==> config.mk <==
export PLATFORM = ihp-sg13g2
export DESIGN_NAME = mcu_program_loader
export DESIGN_NICKNAME = d
export VERILOG_FILES = /design/src/rtl/mcu_program_loader.sv
export SDC_FILE = /design/constraint.sdc
export NUM_CORES = 1
export LEC_CHECK = 0
export BUFFER_PORTS_ARGS = -buffer_cell sg13g2_buf_2
export CORE_MARGIN = 22
export CORE_UTILIZATION = 45
export CTS_CLUSTER_SIZE = 5
export DETAILED_ROUTE_END_ITERATION = 10
export GPL_TIMING_DRIVEN = 1
export HOLD_SLACK_MARGIN = 0.06
export PLACE_DENSITY_LB_ADDON = 0.08
export SLEW_MARGIN = 20
export SYNTH_ARGS = -nofsm -noshare
export SYNTH_HDL_FRONTEND = slang
export SYNTH_SLANG_ARGS = --single-unit
==> constraint.sdc <==
create_clock -name clk -period 2.9 [get_ports clk]
set_input_delay 0.29 -clock clk [delete_from_list [all_inputs] [get_ports clk]]
set_output_delay 0.29 -clock clk [all_outputs]
set_load 0.1 [all_outputs]
==> src/rtl/mcu_program_loader.sv <==
// -----------------------------------------------------------------------------
// mcu_program_loader
//
// Host-side writer for the MCU program memory. Accepts opcode/operand pairs
// over a valid/ready handshake, encodes them as {opcode, operand} and writes
// them to consecutive addresses. Optionally pads the tail with NOP (8'h00),
// then reads the program back and compares the read-sum with the running
// checksum. The MCU core is held in reset until a clean verify reaches RUN.
//
// Ports:
//   clk, reset_n          clock (rising edge), synchronous active-low reset
//   start                 pulse; begins a load from IDLE, RUN or ERROR
//   load_valid/ready      word handshake (ready only in LOAD)
//   load_opcode/operand   instruction fields
//   load_last             marks the final program word
//   mem_we/addr/wdata     program memory write port (addr shared with reads)
//   mem_rdata             program memory read data, 1-cycle latency
//   mcu_reset             active-high reset to the MCU core
//   busy/done/error       status: LOAD|PAD|VERIFY / RUN / ERROR
//   error_code            00 none, 01 overflow, 10 verify mismatch
//   word_count, checksum  words accepted and their mod-256 sum
// -----------------------------------------------------------------------------
module mcu_program_loader #(
  parameter int DEPTH   = 16,
  parameter int ADDR_W  = 4,
  parameter bit PAD_NOP = 1'b1
) (
  input  logic              clk,
  input  logic              reset_n,
  input  logic              start,
  input  logic              load_valid,
  output logic              load_ready,
  input  logic [3:0]        load_opcode,
  input  logic [3:0]        load_operand,
  input  logic              load_last,
  output logic              mem_we,
  output logic [ADDR_W-1:0] mem_addr,
  output logic [7:0]        mem_wdata,
  input  logic [7:0]        mem_rdata,
  output logic              mcu_reset,
  output logic              busy,
  output logic              done,
  output logic              error,
  output logic [1:0]        error_code,
  output logic [ADDR_W:0]   word_count,
  output logic [7:0]        checksum
);

  typedef enum logic [2:0] {
    S_IDLE,
    S_LOAD,
    S_PAD,
    S_VERIFY,
    S_RUN,
    S_ERROR
  } state_t;

  localparam logic [ADDR_W:0] DEPTH_W = DEPTH[ADDR_W:0];
  localparam logic [ADDR_W:0] LAST_W  = DEPTH_W - 1'b1;

  state_t          state_q, state_d;
  logic [ADDR_W:0] word_count_q, word_count_d;
  logic [7:0]      checksum_q, checksum_d;
  logic [ADDR_W:0] addr_q, addr_d;        // pad / verify address counter
  logic [7:0]      read_sum_q, read_sum_d;
  logic            rd_pending_q, rd_pending_d;  // a read was issued last cycle
  logic [1:0]      error_code_q, error_code_d;
  logic            mcu_reset_q;

  logic [7:0]      load_word;
  logic [ADDR_W:0] word_count_inc;
  logic [7:0]      read_sum_now;

  assign load_word      = {load_opcode, load_operand};
  assign word_count_inc = word_count_q + 1'b1;
  // Read data for the address issued last cycle arrives now; fold it in so the
  // drain cycle can compare without an extra register stage.
  assign read_sum_now   = read_sum_q + (rd_pending_q ? mem_rdata : 8'h00);

  always_comb begin
    state_d      = state_q;
    word_count_d = word_count_q;
    checksum_d   = checksum_q;
    addr_d       = addr_q;
    read_sum_d   = read_sum_q;
    rd_pending_d = 1'b0;
    error_code_d = error_code_q;
    load_ready   = 1'b0;
    mem_we       = 1'b0;
    mem_addr     = '0;
    mem_wdata    = 8'h00;
    busy         = 1'b0;
    done         = 1'b0;
    error        = 1'b0;

    case (state_q)
      S_IDLE, S_RUN, S_ERROR: begin
        done  = (state_q == S_RUN);
        error = (state_q == S_ERROR);
        if (start) begin
          state_d      = S_LOAD;
          word_count_d = '0;
          checksum_d   = 8'h00;
          addr_d       = '0;
          read_sum_d   = 8'h00;
          error_code_d = 2'b00;
        end
      end

      S_LOAD: begin
        busy       = 1'b1;
        load_ready = 1'b1;
        mem_addr   = word_count_q[ADDR_W-1:0];
        mem_wdata  = load_word;
        mem_we     = load_valid;
        if (load_valid) begin
          word_count_d = word_count_inc;
          checksum_d   = checksum_q + load_word;
          if (load_last) begin
            if (PAD_NOP && (word_count_inc < DEPTH_W)) begin
              state_d = S_PAD;
              addr_d  = word_count_inc;
            end else begin
              state_d    = S_VERIFY;
              addr_d     = '0;
              read_sum_d = 8'h00;
            end
          end else if (word_count_q == LAST_W) begin
            // Memory is full and the program has not ended.
            state_d      = S_ERROR;
            error_code_d = 2'b01;
          end
        end
      end

      S_PAD: begin
        busy     = 1'b1;
        mem_we   = 1'b1;
        mem_addr = addr_q[ADDR_W-1:0];
        addr_d   = addr_q + 1'b1;
        if (addr_q == LAST_W) begin
          state_d    = S_VERIFY;
          addr_d     = '0;
          read_sum_d = 8'h00;
        end
      end

      S_VERIFY: begin
        busy       = 1'b1;
        read_sum_d = read_sum_now;
        if (addr_q < word_count_q) begin
          mem_addr     = addr_q[ADDR_W-1:0];
          addr_d       = addr_q + 1'b1;
          rd_pending_d = 1'b1;
        end else begin
          // Drain cycle: last read data is in read_sum_now.
          if (read_sum_now == checksum_q) begin
            state_d = S_RUN;
          end else begin
            state_d      = S_ERROR;
            error_code_d = 2'b10;
          end
        end
      end

      default: begin
        state_d = S_IDLE;
      end
    endcase
  end

  always_ff @(posedge clk) begin
    if (!reset_n) begin
      state_q      <= S_IDLE;
      word_count_q <= '0;
      checksum_q   <= 8'h00;
      addr_q       <= '0;
      read_sum_q   <= 8'h00;
      rd_pending_q <= 1'b0;
      error_code_q <= 2'b00;
      mcu_reset_q  <= 1'b1;
    end else begin
      state_q      <= state_d;
      word_count_q <= word_count_d;
      checksum_q   <= checksum_d;
      addr_q       <= addr_d;
      read_sum_q   <= read_sum_d;
      rd_pending_q <= rd_pending_d;
      error_code_q <= error_code_d;
      // Registered from the next state so the core sees a clean level that
      // changes exactly on the RUN entry / exit edge.
      mcu_reset_q  <= (state_d != S_RUN);
    end
  end

  assign mcu_reset  = mcu_reset_q;
  assign error_code = error_code_q;
  assign word_count = word_count_q;
  assign checksum   = checksum_q;

endmodule

# Yosys cells after proc, flatten, opt, wreduce, memory -nomap -nowiden
# Index checks and enable logic that the tools add are counted.
# word_totals
reg_bits,33
out_inout_bits,33
# classes
addsub,4
order_cmp,2
n_eq_ne,19
n_mux,43
n_reduce_logical,11
# op_table
cell,count
8-bit two-way mux,8
5-bit two-way mux,7
8-bit case mux with 4 select lines,1
"2-bit != test, second input constant",10
5-bit case mux with 4 select lines,1
3-bit two-way mux,6
8-bit adder,2
8-bit case mux with 2 select lines,1
2-bit two-way mux,6
3-bit case mux with 4 select lines,1
4-bit case mux with 3 select lines,1
"5-bit by 1-bit adder with 5-bit output, second input constant",2
"5-bit by 4-bit == test with 1-bit output, second input constant",2
5-bit case mux with 2 select lines,1
8-bit == test,1
1-bit two-way mux,7
7-bit AND reduction,1
"3-bit by 2-bit == test with 1-bit output, second input constant",2
"3-bit == test, second input constant",2
2-bit case mux with 3 select lines,1
6-bit AND reduction,1
3-bit OR reduction,2
5-bit < comparator,1
"5-bit < comparator, second input constant",1
other kinds (11),11

# Depth between registers and ports, before layout
# Gate-level depths: netlist of the first run.
# logic_depth
ltp_word,7
depth_mapped,12

# Least setup slack after synthesis of the first run
# OpenSTA, ideal clock, no wires.
# synth_path
path_type,reg2out
start,register word_count_q[0] (netlist: word_count[0])
end,output mem_addr[3]
arrival_time_ns,1.721
setup_slack_ns,0.889
stages_incl_launch_ff,10
n_path_buf,2
cell_sequence,dfrbpq_1 -> buf_2 -> nor2b_1 -> a221oi_1 -> a221oi_1 -> o21ai_1 -> buf_1 -> a21oi_1 -> a22oi_1 -> inv_1
# synth_between
elab_chain_len,3
# synth_rtl
item,line_no,text
"start, declared",62,"logic [ADDR_W:0] word_count_q, word_count_d;"
"start signal, assigned",184,word_count_q <= word_count_d;
5-bit < comparator,151,if (addr_q < word_count_q) begin
4-bit two-way mux,151,
4-bit case mux with 3 select lines,96,case (state_q)
"end, declared",37,"output logic [ADDR_W-1:0] mem_addr,"
# Every way passes these cells.

# Worst setup path in the final report of the first run
# layout_path
start,register addr_q[1]
end,output mem_addr[2]
# layout_between
elab_chain_len,3
# layout_rtl
item,line_no,text
"start, declared",64,"logic [ADDR_W:0] addr_q, addr_d;"
"start signal, assigned",186,addr_q <= addr_d;
5-bit < comparator,151,
4-bit two-way mux,151,
4-bit case mux with 3 select lines,96,
# Every way passes these cells.

==> impl_metrics.toml, run 1 <==
[critical_path]
required_ps = 2610
worst-path-buf-inv = 2
cp.arrival_ps = 1770
path_delay_family = "compound AO/OA/AOI/OAI gates"
slowest_delay_ps = 340
crit_fanout = 7
cp-start-kind = "flop"
critPathMostFrequentCell = "a221oi_1"
cp_cell_sequence = "nand2b_1 -> a221oi_1 -> a221oi_1 -> o21ai_1 -> a21oi_1 -> a22oi_1 -> inv_1 -> buf_2"
end_kind = "primary output"
rr_startpoint = "read_sum_q[0]"
crit_path_top_delay_cell = "o21ai_1"
path_class = "flop to primary output"
crit_path_start = "addr_q[1]"

[floorplan]
coreArea_mm2 = 0.0122
dieArea_mm2 = 0.0242
die_y_um = 156
floorplan.initialDensity = 0.459
tap_cells = 0
num_io_pins = 54
die_width_um = 156
rows = 29

[grt]
overflow = 0
gr-usage-metal3 = 0.126
grt_max_degree = 9
antenna_found_initial = 0
grt_use_total = 0.0708
grt_pass1_vias = 3203
busiest_layer = "Metal2"
use_metal4 = 0.00288
grt_util_metal2 = 0.157
grt_pass1_wl_um = 19500

[route]
drt_iter0_markers = 136
wl_metal2_um = 5630
routedWlPerCell_um = 23.5
wl_metal3_um = 6100
drc = 0
dr_total_vias = 3125
routed_wl_um = 12200
ant_nets = 0
first_pass_iters = 4
viasPerCell = 6.00
dr_wl_metal4_um = 464

[power]
powerDensity_mw_per_mm2 = 178
clock_power_share = 0.224
intPower_uw = 808
net-switching-power_uw = 290
switching_share = 0.264
pwr-share-comb = 0.198
vdd_ir_drop_max_v = 0.00169
power_frac_seq = 0.577
leakage_uw = 0.393

[logic_synthesis]
ys_seq_area_frac = 0.289
synth_xor_area_frac = 0.0622
syn_area_mm2 = 0.00560
synth_comb_area_leader = "simple AND/OR/NAND/NOR gates"
syn_inst = 435
synth-compound-area-share = 0.230
synth_cell_types = 37
ys_top_cells_by_count = "nor2_1 (49), o21ai_1 (40), dfrbpq_1 (33)"
synth.mux.area_fraction = 0.00324
synthFlopType = "dfrbpq_1"
synth_area_leaders = "dfrbpq_1 (29%), o21ai_1 (6.5%), nor2_1 (6.4%), a21oi_1 (5.2%), nand2_1 (4.1%)"
synth_top_cell_by_area = "dfrbpq_1"
yosysMostFrequentCell = "nor2_1"
avgSynthCellArea_um2 = 12.9
synth_top_area_share = 0.289
yosys_warnings = 1
synth-seq-cells = 33
synth-simple-area-share = 0.299

[clock_network]
ctsHoldBuffers = 0
clock_latency_ps = 230
cts_setup_buffers = 0
tritoncts = "done"
clock_sink_count = 33
cts_resized = 0
path_clk_slew_ps = 40
cts_made_buffers = 9
h-tree-depth = 3
clock_path_buffers = 2
cts_root_buf = "buf_4"

[sta]
min_period_ps = 2060
slew_violations = 0
fin_ws_ps = 836
max_slew.worst_pin.slew_ps = 374
fmax_mhz = 485
slew_headroom = 0.851
drv_fanout = 0
fin_setup_tns_ps = 0
grt_setup_unrepaired = "no"
finalHoldViolCount = 0
skew_ps = 6.21
setup_viol = 0
period_share = 0.712

[layout]
area_delta_synth_final_pct = 9.91
diodes = 0
final-instance-count-excl-fill = 521
drive_above_1_share = 0.136
fin_util = 0.504
final_nets = 537

[hold_path]
hold_class = "input pin to flop"
min-delay-start = "load_last"

[placement]
numPortBuffers = 53
dp_cells = 505
pre_cts_slack_ps = 885
hpwl_um = 9870
globalplace.congestion = 0.553

[run]
drv_cap = 0

[outcome]
status = "completed"
[power by group through the flow]
stage	logic (µW)	clock network [µW]	registers, µW
after floorplan	152	0	659
after global placement	215	0	642
after detailed placement	218	0	642
after CTS	218	256	634
after global routing	237	276	635
final	218	246	634
[worst min-delay path, delay by kind of cell]
family,cells,cell delay [ps]
buffers and inverters,1,70
and+or+nand+nor,1,40
AOI/OAI and AO/OA,1,70
[registers in the layout, summed over array words and instances, names as in the netlist]
name,flops
state_q,3
addr_q,5
read_sum_q,8
rd_pending_q,1
mcu_reset,1
word_count,5
error_code,2
checksum,8
[layout by cell type, fill, tap and decap left out, drive strengths merged]
master / instances
buf: 86
nor2: 49
o21ai: 40
a21oi: 35
inv: 34
dfrbpq: 33
tiehi: 33
nand2: 33
a22oi: 21
a21o: 18
nor3: 16
and2: 15
nand4: 14
nor2b: 13
xor2: 12
xnor2: 12
nand3: 11
nand2b: 10
a221oi: 9
or2: 7
nand3b: 4
and3: 3
and4: 3
or4: 3
nor4: 3
or3: 3
mux2: 1
[stage by stage]
step	cell area, µm²	power (µW)	hold WS, ps
global route	6160	1150	252
global placement	5990	857	323
detailed placement	5990	859	317
CTS	6160	1110	263
finish	6160	1100	282
floorplan	5830	810	293
[metal layers]
metal / up-vias / part of all wire
Metal1: 1660 / -
Metal2: 1395 / 0.46
Metal3: 65 / 0.50
Metal4: 5 / 0.038
Metal5: - / 0.0035
[worst paths after layout]
check | to | slack [ps] | depth (start not counted)
min reg2reg | read_sum_q[1] | 330 | 2
min | state_q[1] | 280 | 3
max | mem_addr[2] | 840 | 8
max reg2reg | error_code[1] | 960 | 9
[cells by family after synthesis]
| kind of cell | Yosys count |
|---|---|
| and+or+nand+nor | 187 |
| AOI/OAI and AO/OA | 123 |
| buffers and inverters | 66 |
| DFF | 33 |
| xor gates and xnor gates | 24 |
| muxes | 1 |
| other | 1 |
[layout make-up]
cell class              count  area [µm²]
clock buffers               9         131
repair buffers             77         655
flip-flops and latches     33        1620
clock inverters             7        38.1
multi-input cells         335        3330
fillers                   775        6050
tie cells                  33         240
inverters                  27         147
No activity file was read; power rests on OpenSTA's default activity.
==> run 2: changes to the inputs <==
Settings changed: ABC_AREA set to 1.
Clock period 2.9 ns to 1.9 ns, I/O delays scaled along.
==> run 2 against run 1 <==
  * Sequential share of layout area up 4.5 points
  * Worst hold slack worse by 120 ps
  * Worst setup slack worse by 650 ps
  * Sequential power up 62%
  * Critical path depth up 1
  * Cell area down 14%
  * Critical path type unchanged
==> impl_metrics.toml, run 2 <==
[outcome]
status = "completed"

[floorplan]
rows = 25
die_y_um = 142
num_io_pins = 54
die_width_um = 142
tap_cells = 0
coreArea_mm2 = 0.00921
dieArea_mm2 = 0.0201
floorplan.initialDensity = 0.469

[clock_network]
clock_latency_ps = 230
cts_made_buffers = 9
tritoncts = "done"
path_clk_slew_ps = 40
h-tree-depth = 3
cts_root_buf = "buf_4"
clock_sink_count = 33
clock_path_buffers = 2

[sta]
skew_ps = 8.30
period_share = 0.903
fin_setup_tns_ps = 0
fin_ws_ps = 185
min_period_ps = 1710
slew_headroom = 0.911
fmax_mhz = 583
drv_fanout = 0
fin_worst_hold_slack_ps = 164
setup_viol = 0
finalHoldViolCount = 0
slew_violations = 0
max_slew.worst_pin.slew_ps = 224
grt_setup_unrepaired = "no"

[placement]
globalplace.congestion = 0.510
pre_cts_slack_ps = 136
numPortBuffers = 53
hpwl_um = 7520

[route]
viasPerCell = 5.45
ant_nets = 0
drc = 0
dr_total_vias = 2478
first_pass_iters = 4
routedWlPerCell_um = 20.8
drt_iter0_markers = 151
routed_wl_um = 9450

[layout]
drive_above_1_share = 0.202
mostFrequentLayoutCells = "nand2_1 (58), buf_2 (51), inv_1 (45), a21oi_1 (42), tiehi (33)"
final_nets = 471
nFillCells = 548
area_delta_synth_final_pct = 23.0
layout_commonest_cell = "nand2_1"
diodes = 0

[critical_path]
worst-path-buf-inv = 4
critPathMostFrequentCell = "nor2_2"
crit_path_top_delay_cell = "buf_2"
cp-start-kind = "flop"
path_delay_family = "simple AND/OR/NAND/NOR gates"
crit_fanout = 5
cp_cell_sequence = "inv_4 -> nor2_2 -> inv_2 -> nor2_1 -> inv_1 -> nor2_2 -> nor2_2 -> o21ai_1 -> buf_2"
cp.arrival_ps = 1520
slowest_delay_ps = 230
path_class = "flop to primary output"
end_kind = "primary output"
required_ps = 1710

[power]
finalPower_uw = 1920
leakage_uw = 0.263
vdd_ir_drop_max_v = 0.00323
intPower_uw = 1310
pwr-share-comb = 0.271
switching_share = 0.317
net-switching-power_uw = 608
clock_power_share = 0.193
power_frac_seq = 0.536
powerDensity_mw_per_mm2 = 362

[logic_synthesis]
yosysMostFrequentCell = "nand2_1"
synth_cell_types = 27
avgSynthCellArea_um2 = 12.5
ys_top_cells_by_count = "nand2_1 (58), a21oi_1 (42), inv_1 (40)"
yosys_warnings = 1
ys_seq_area_frac = 0.375
synth_top_area_share = 0.375
synthFlopType = "dfrbpq_1"
synth_top_cell_by_area = "dfrbpq_1"
syn_area_mm2 = 0.00431
synth-seq-cells = 33
syn_inst = 345
synth_area_leaders = "dfrbpq_1 (37%), nand2_1 (9.8%), a21oi_1 (8.8%), nand3_1 (5.9%), o21ai_1 (5.9%)"

[grt]
grt_pass1_wl_um = 14400
grt_pass1_vias = 2362
grt_max_degree = 9
antenna_found_initial = 0
overflow = 0
grt_use_total = 0.0647

[hold_path]
hold_class = "input pin to flop"

[run]
drv_cap = 0
run 2: repair_timing:
item,CTS,global route
hold buffers,0,0
resized for setup,0,8
endpoints found under the hold margin,0,0
setup buffers,0,3
endpoints found under the setup margin,0,8
run 2: power by group through the flow:
stage	logic [µW]	clock network, µW	registers, µW
final	520	370	1030
after global routing	562	412	1030
after CTS	517	384	1030
after detailed placement	516	0	1040
after global placement	512	0	1040
after floorplan	313	0	1120
run 2: layout make-up:
class / count / area (µm²) / area share
clock inverters: 7 / 38.1 / 0.00718
inverters: 42 / 240 / 0.0451
tie cells: 33 / 240 / 0.0451
repair buffers: 71 / 630 / 0.119
flip-flops and latches: 33 / 1630 / 0.307
multi-input cells: 260 / 2400 / 0.452
clock buffers: 9 / 131 / 0.0246
run 2: tightest hold or removal path, stage by stage:
cell     delay (ps)
buf_2            90
o21ai_1          50
a21oi_1          30
run 2: final timing paths:
check                startpoint             to  slack (ps)  cells after the start
hold / removal          reset_n      addr_q[3]         160                      3
setup / recovery     state_q[0]    mem_addr[1]         190                      9
setup reg to reg   rd_pending_q  error_code[1]         190                     17
hold reg to reg   error_code[0]  error_code[0]         290                      2
run 2: kinds of logic (layout without fill, tap and decap cells):
group           Yosys count  after routing  synth area share
simple gates            156            156             0.301
compound gates           86             86             0.190
buf+inv                  51            129            0.0719
flops                    33             33             0.375
xor+xnor                 18             18            0.0606
other cells               1             33           0.00168
run 2: through the flow:
stage	cells	cell area [µm²]	util
4_1_cts	452	5250	0.570
3_3_place_gp	436	5080	0.552
5_1_grt	455	5310	0.576
2_1_floorplan	377	4580	-
6_report	455	5310	0.576
3_5_place_dp	436	5080	0.552
run 2: layer usage:
metal	wire length [µm]	GRT usage	vias to the layer above
Metal4	342	0	0
Metal1	-	-	1341
Metal5	0	0	-
Metal3	4020	0.0965	63
Metal2	5090	0.172	1074
==> run 3: changes to the inputs <==
Settings changed: CTS_CLUSTER_SIZE 5 to unset.
Clock period 1.9 ns to 1.6 ns, I/O delays scaled along.
==> run 3 against run 2 <==
  * The flow now finishes with violations (negative setup slack)
  * Register-to-register slack worse by 280 ps
  * First-iteration DRC count is 46% lower
  * Worst hold slack worse by 46 ps
  * Sequential share of layout area shrank 1.7 points
  * Global-route usage increased by 0.50 points
  * Cell area up 6.1%
  * Wire length is 3.9% higher
  * Largest cell class unchanged
  * Highest routed layer is now Metal5
==> impl_metrics.toml, run 3 (synthesis results as in run 2) <==
[outcome]
status = "finished, violations left"
violations = "negative setup slack"

[floorplan]
tap_cells = 0
dieArea_mm2 = 0.0201
floorplan.initialDensity = 0.469
rows = 25
coreArea_mm2 = 0.00921
die_y_um = 142
die_width_um = 142
num_io_pins = 54

[grt]
grt_use_total = 0.0696
overflow = 0
grt_pass1_vias = 2582
grt_pass1_wl_um = 15600
antenna_found_initial = 0
grt_max_degree = 9

[power]
powerDensity_mw_per_mm2 = 412
vdd_ir_drop_max_v = 0.00399
pwr-share-comb = 0.285
power_frac_seq = 0.527
leakage_uw = 0.245
net-switching-power_uw = 737
clock_power_share = 0.188
switching_share = 0.318
intPower_uw = 1580

[route]
routedWlPerCell_um = 20.1
routed_wl_um = 9820
dr_total_vias = 2583
first_pass_iters = 4
ant_nets = 0
drt_iter0_markers = 82
drc = 0
viasPerCell = 5.28

[clock_network]
cts_made_buffers = 9
ctsHoldBuffers = 0
h-tree-depth = 3
clock_sink_count = 33
path_clk_slew_ps = 40
cts_root_buf = "buf_4"
clock_path_buffers = 2
clock_latency_ps = 230
tritoncts = "done"

[layout]
final_nets = 505
final-instance-count-excl-fill = 489
layout_commonest_cell = "nand2_1"
mostFrequentLayoutCells = "nand2_1 (57), buf_2 (51), buf_1 (50), inv_1 (39), a21oi_1 (39)"
area_delta_synth_final_pct = 30.4
diodes = 0
nFillCells = 533
drive_above_1_share = 0.227

[critical_path]
crit_path_top_delay_cell = "dfrbpq_2"
required_ps = 1700
reg2reg_slack_ps = -90
cp.arrival_ps = 1800
critPathMostFrequentCell = "nand2_2"
crit_fanout = 7
r2r_end = "error_code[1]"
rr_startpoint = "rd_pending_q"
cp_cell_sequence = "nand3_1 -> o21ai_1 -> nand2_1 -> nand2_2 -> nand2_2 -> nand2_2 -> xor2_1 -> xor2_1 -> nor2_1 -> nand3_1 -> nor2_2 -> nand3_1 -> nand2_1 -> nand2_2 -> nand2_1 -> nand2_2 -> a21oi_2"
path_class = "flop to flop"
slowest_delay_ps = 220
end_kind = "flop"
cp-start-kind = "flop"
ff2ff_path_depth = 17

[hold_path]
min_to = "word_count[0]"
min-delay-start = "reset_n"
hold_class = "input pin to flop"
hold_depth = 3

[placement]
hpwl_um = 7950
globalplace.congestion = 0.501
dp_cells = 463
numPortBuffers = 53

[run]
drv_cap = 0

[sta]
slew_headroom = 0.911
slew_violations = 0
min_period_ps = 1690
fin_worst_hold_slack_ps = 118
fmax_mhz = 590
fin_ws_ps = -93.7
max_slew.worst_pin.slew_ps = 222
setup_viol = 4
skew_ps = 6.05
period_share = 1.06
finalHoldViolCount = 0
grt_setup_unrepaired = "yes"
fin_setup_tns_ps = -206
drv_fanout = 0
run 3: cell types whose count changed in the layout (fill, tap and decap cells not counted), sizes merged:
cell and change:
buf +34
run 3: power by group through the flow:
| stage | registers, µW | logic (µW) | clock network [µW] |
|---|---|---|---|
| finish | 1220 | 662 | 436 |
| global route | 1230 | 712 | 490 |
| CTS | 1220 | 644 | 451 |
| detailed placement | 1230 | 634 | 0 |
| global placement | 1230 | 629 | 0 |
| floorplan | 1330 | 376 | 0 |
run 3: what timing repair did:
item | 4_1_cts | 5_1_grt
pin swaps | 6 | 7
endpoints found under the setup margin | 8 | 12
resized for setup | 6 | 13
setup buffers | 2 | 8
run 3: layer usage:
layer   vias up  routed length [µm]  GRT usage
Metal1     1411                   -          -
Metal3       45                4190      0.111
Metal5        -                  12          0
Metal4        2                 169          0
Metal2     1125                5450      0.176
run 3: final cells by class:
type	instances	area [µm²]	share of cell area
Clock inverter	7	38.1	0.00677
Timing Repair Buffer	105	893	0.159
Clock buffer	9	131	0.0232
Tie cell	33	240	0.0426
Inverter	42	254	0.0451
Multi-Input combinational cell	260	2440	0.434
Sequential cell	33	1630	0.290
run 3: how the worst max path moves through the flow:
stage | from | endpoint | depth (start not counted)
6_report | rd_pending_q | error_code[1] | 17
2_1_floorplan | state_q[0] | mem_we | 7
3_5_place_dp | mem_rdata[1] | error_code[1] | 19
4_1_cts | rd_pending_q | error_code[1] | 19
5_1_grt | rd_pending_q | error_code[0] | 20
3_3_place_gp | mem_rdata[1] | error_code[1] | 19
run 3: per-stage QoR:
stage	util	power, µW	area (µm²)	setup WS, ps
6_report	0.611	2320	5630	-93.7
5_1_grt	0.611	2430	5630	-289
4_1_cts	0.599	2320	5520	-102
3_5_place_dp	0.576	1870	5300	-126
3_3_place_gp	0.576	1860	5300	-83.7
2_1_floorplan	-	1710	4610	-374
run 3: worst max-delay path: cells and delay by family (launching register included):
family                    cells  cell delay [ps]
and+or+nand+nor              13              920
xor gates and xnor gates      2              230
DFF                           1              220
AOI/OAI and AO/OA             2              200
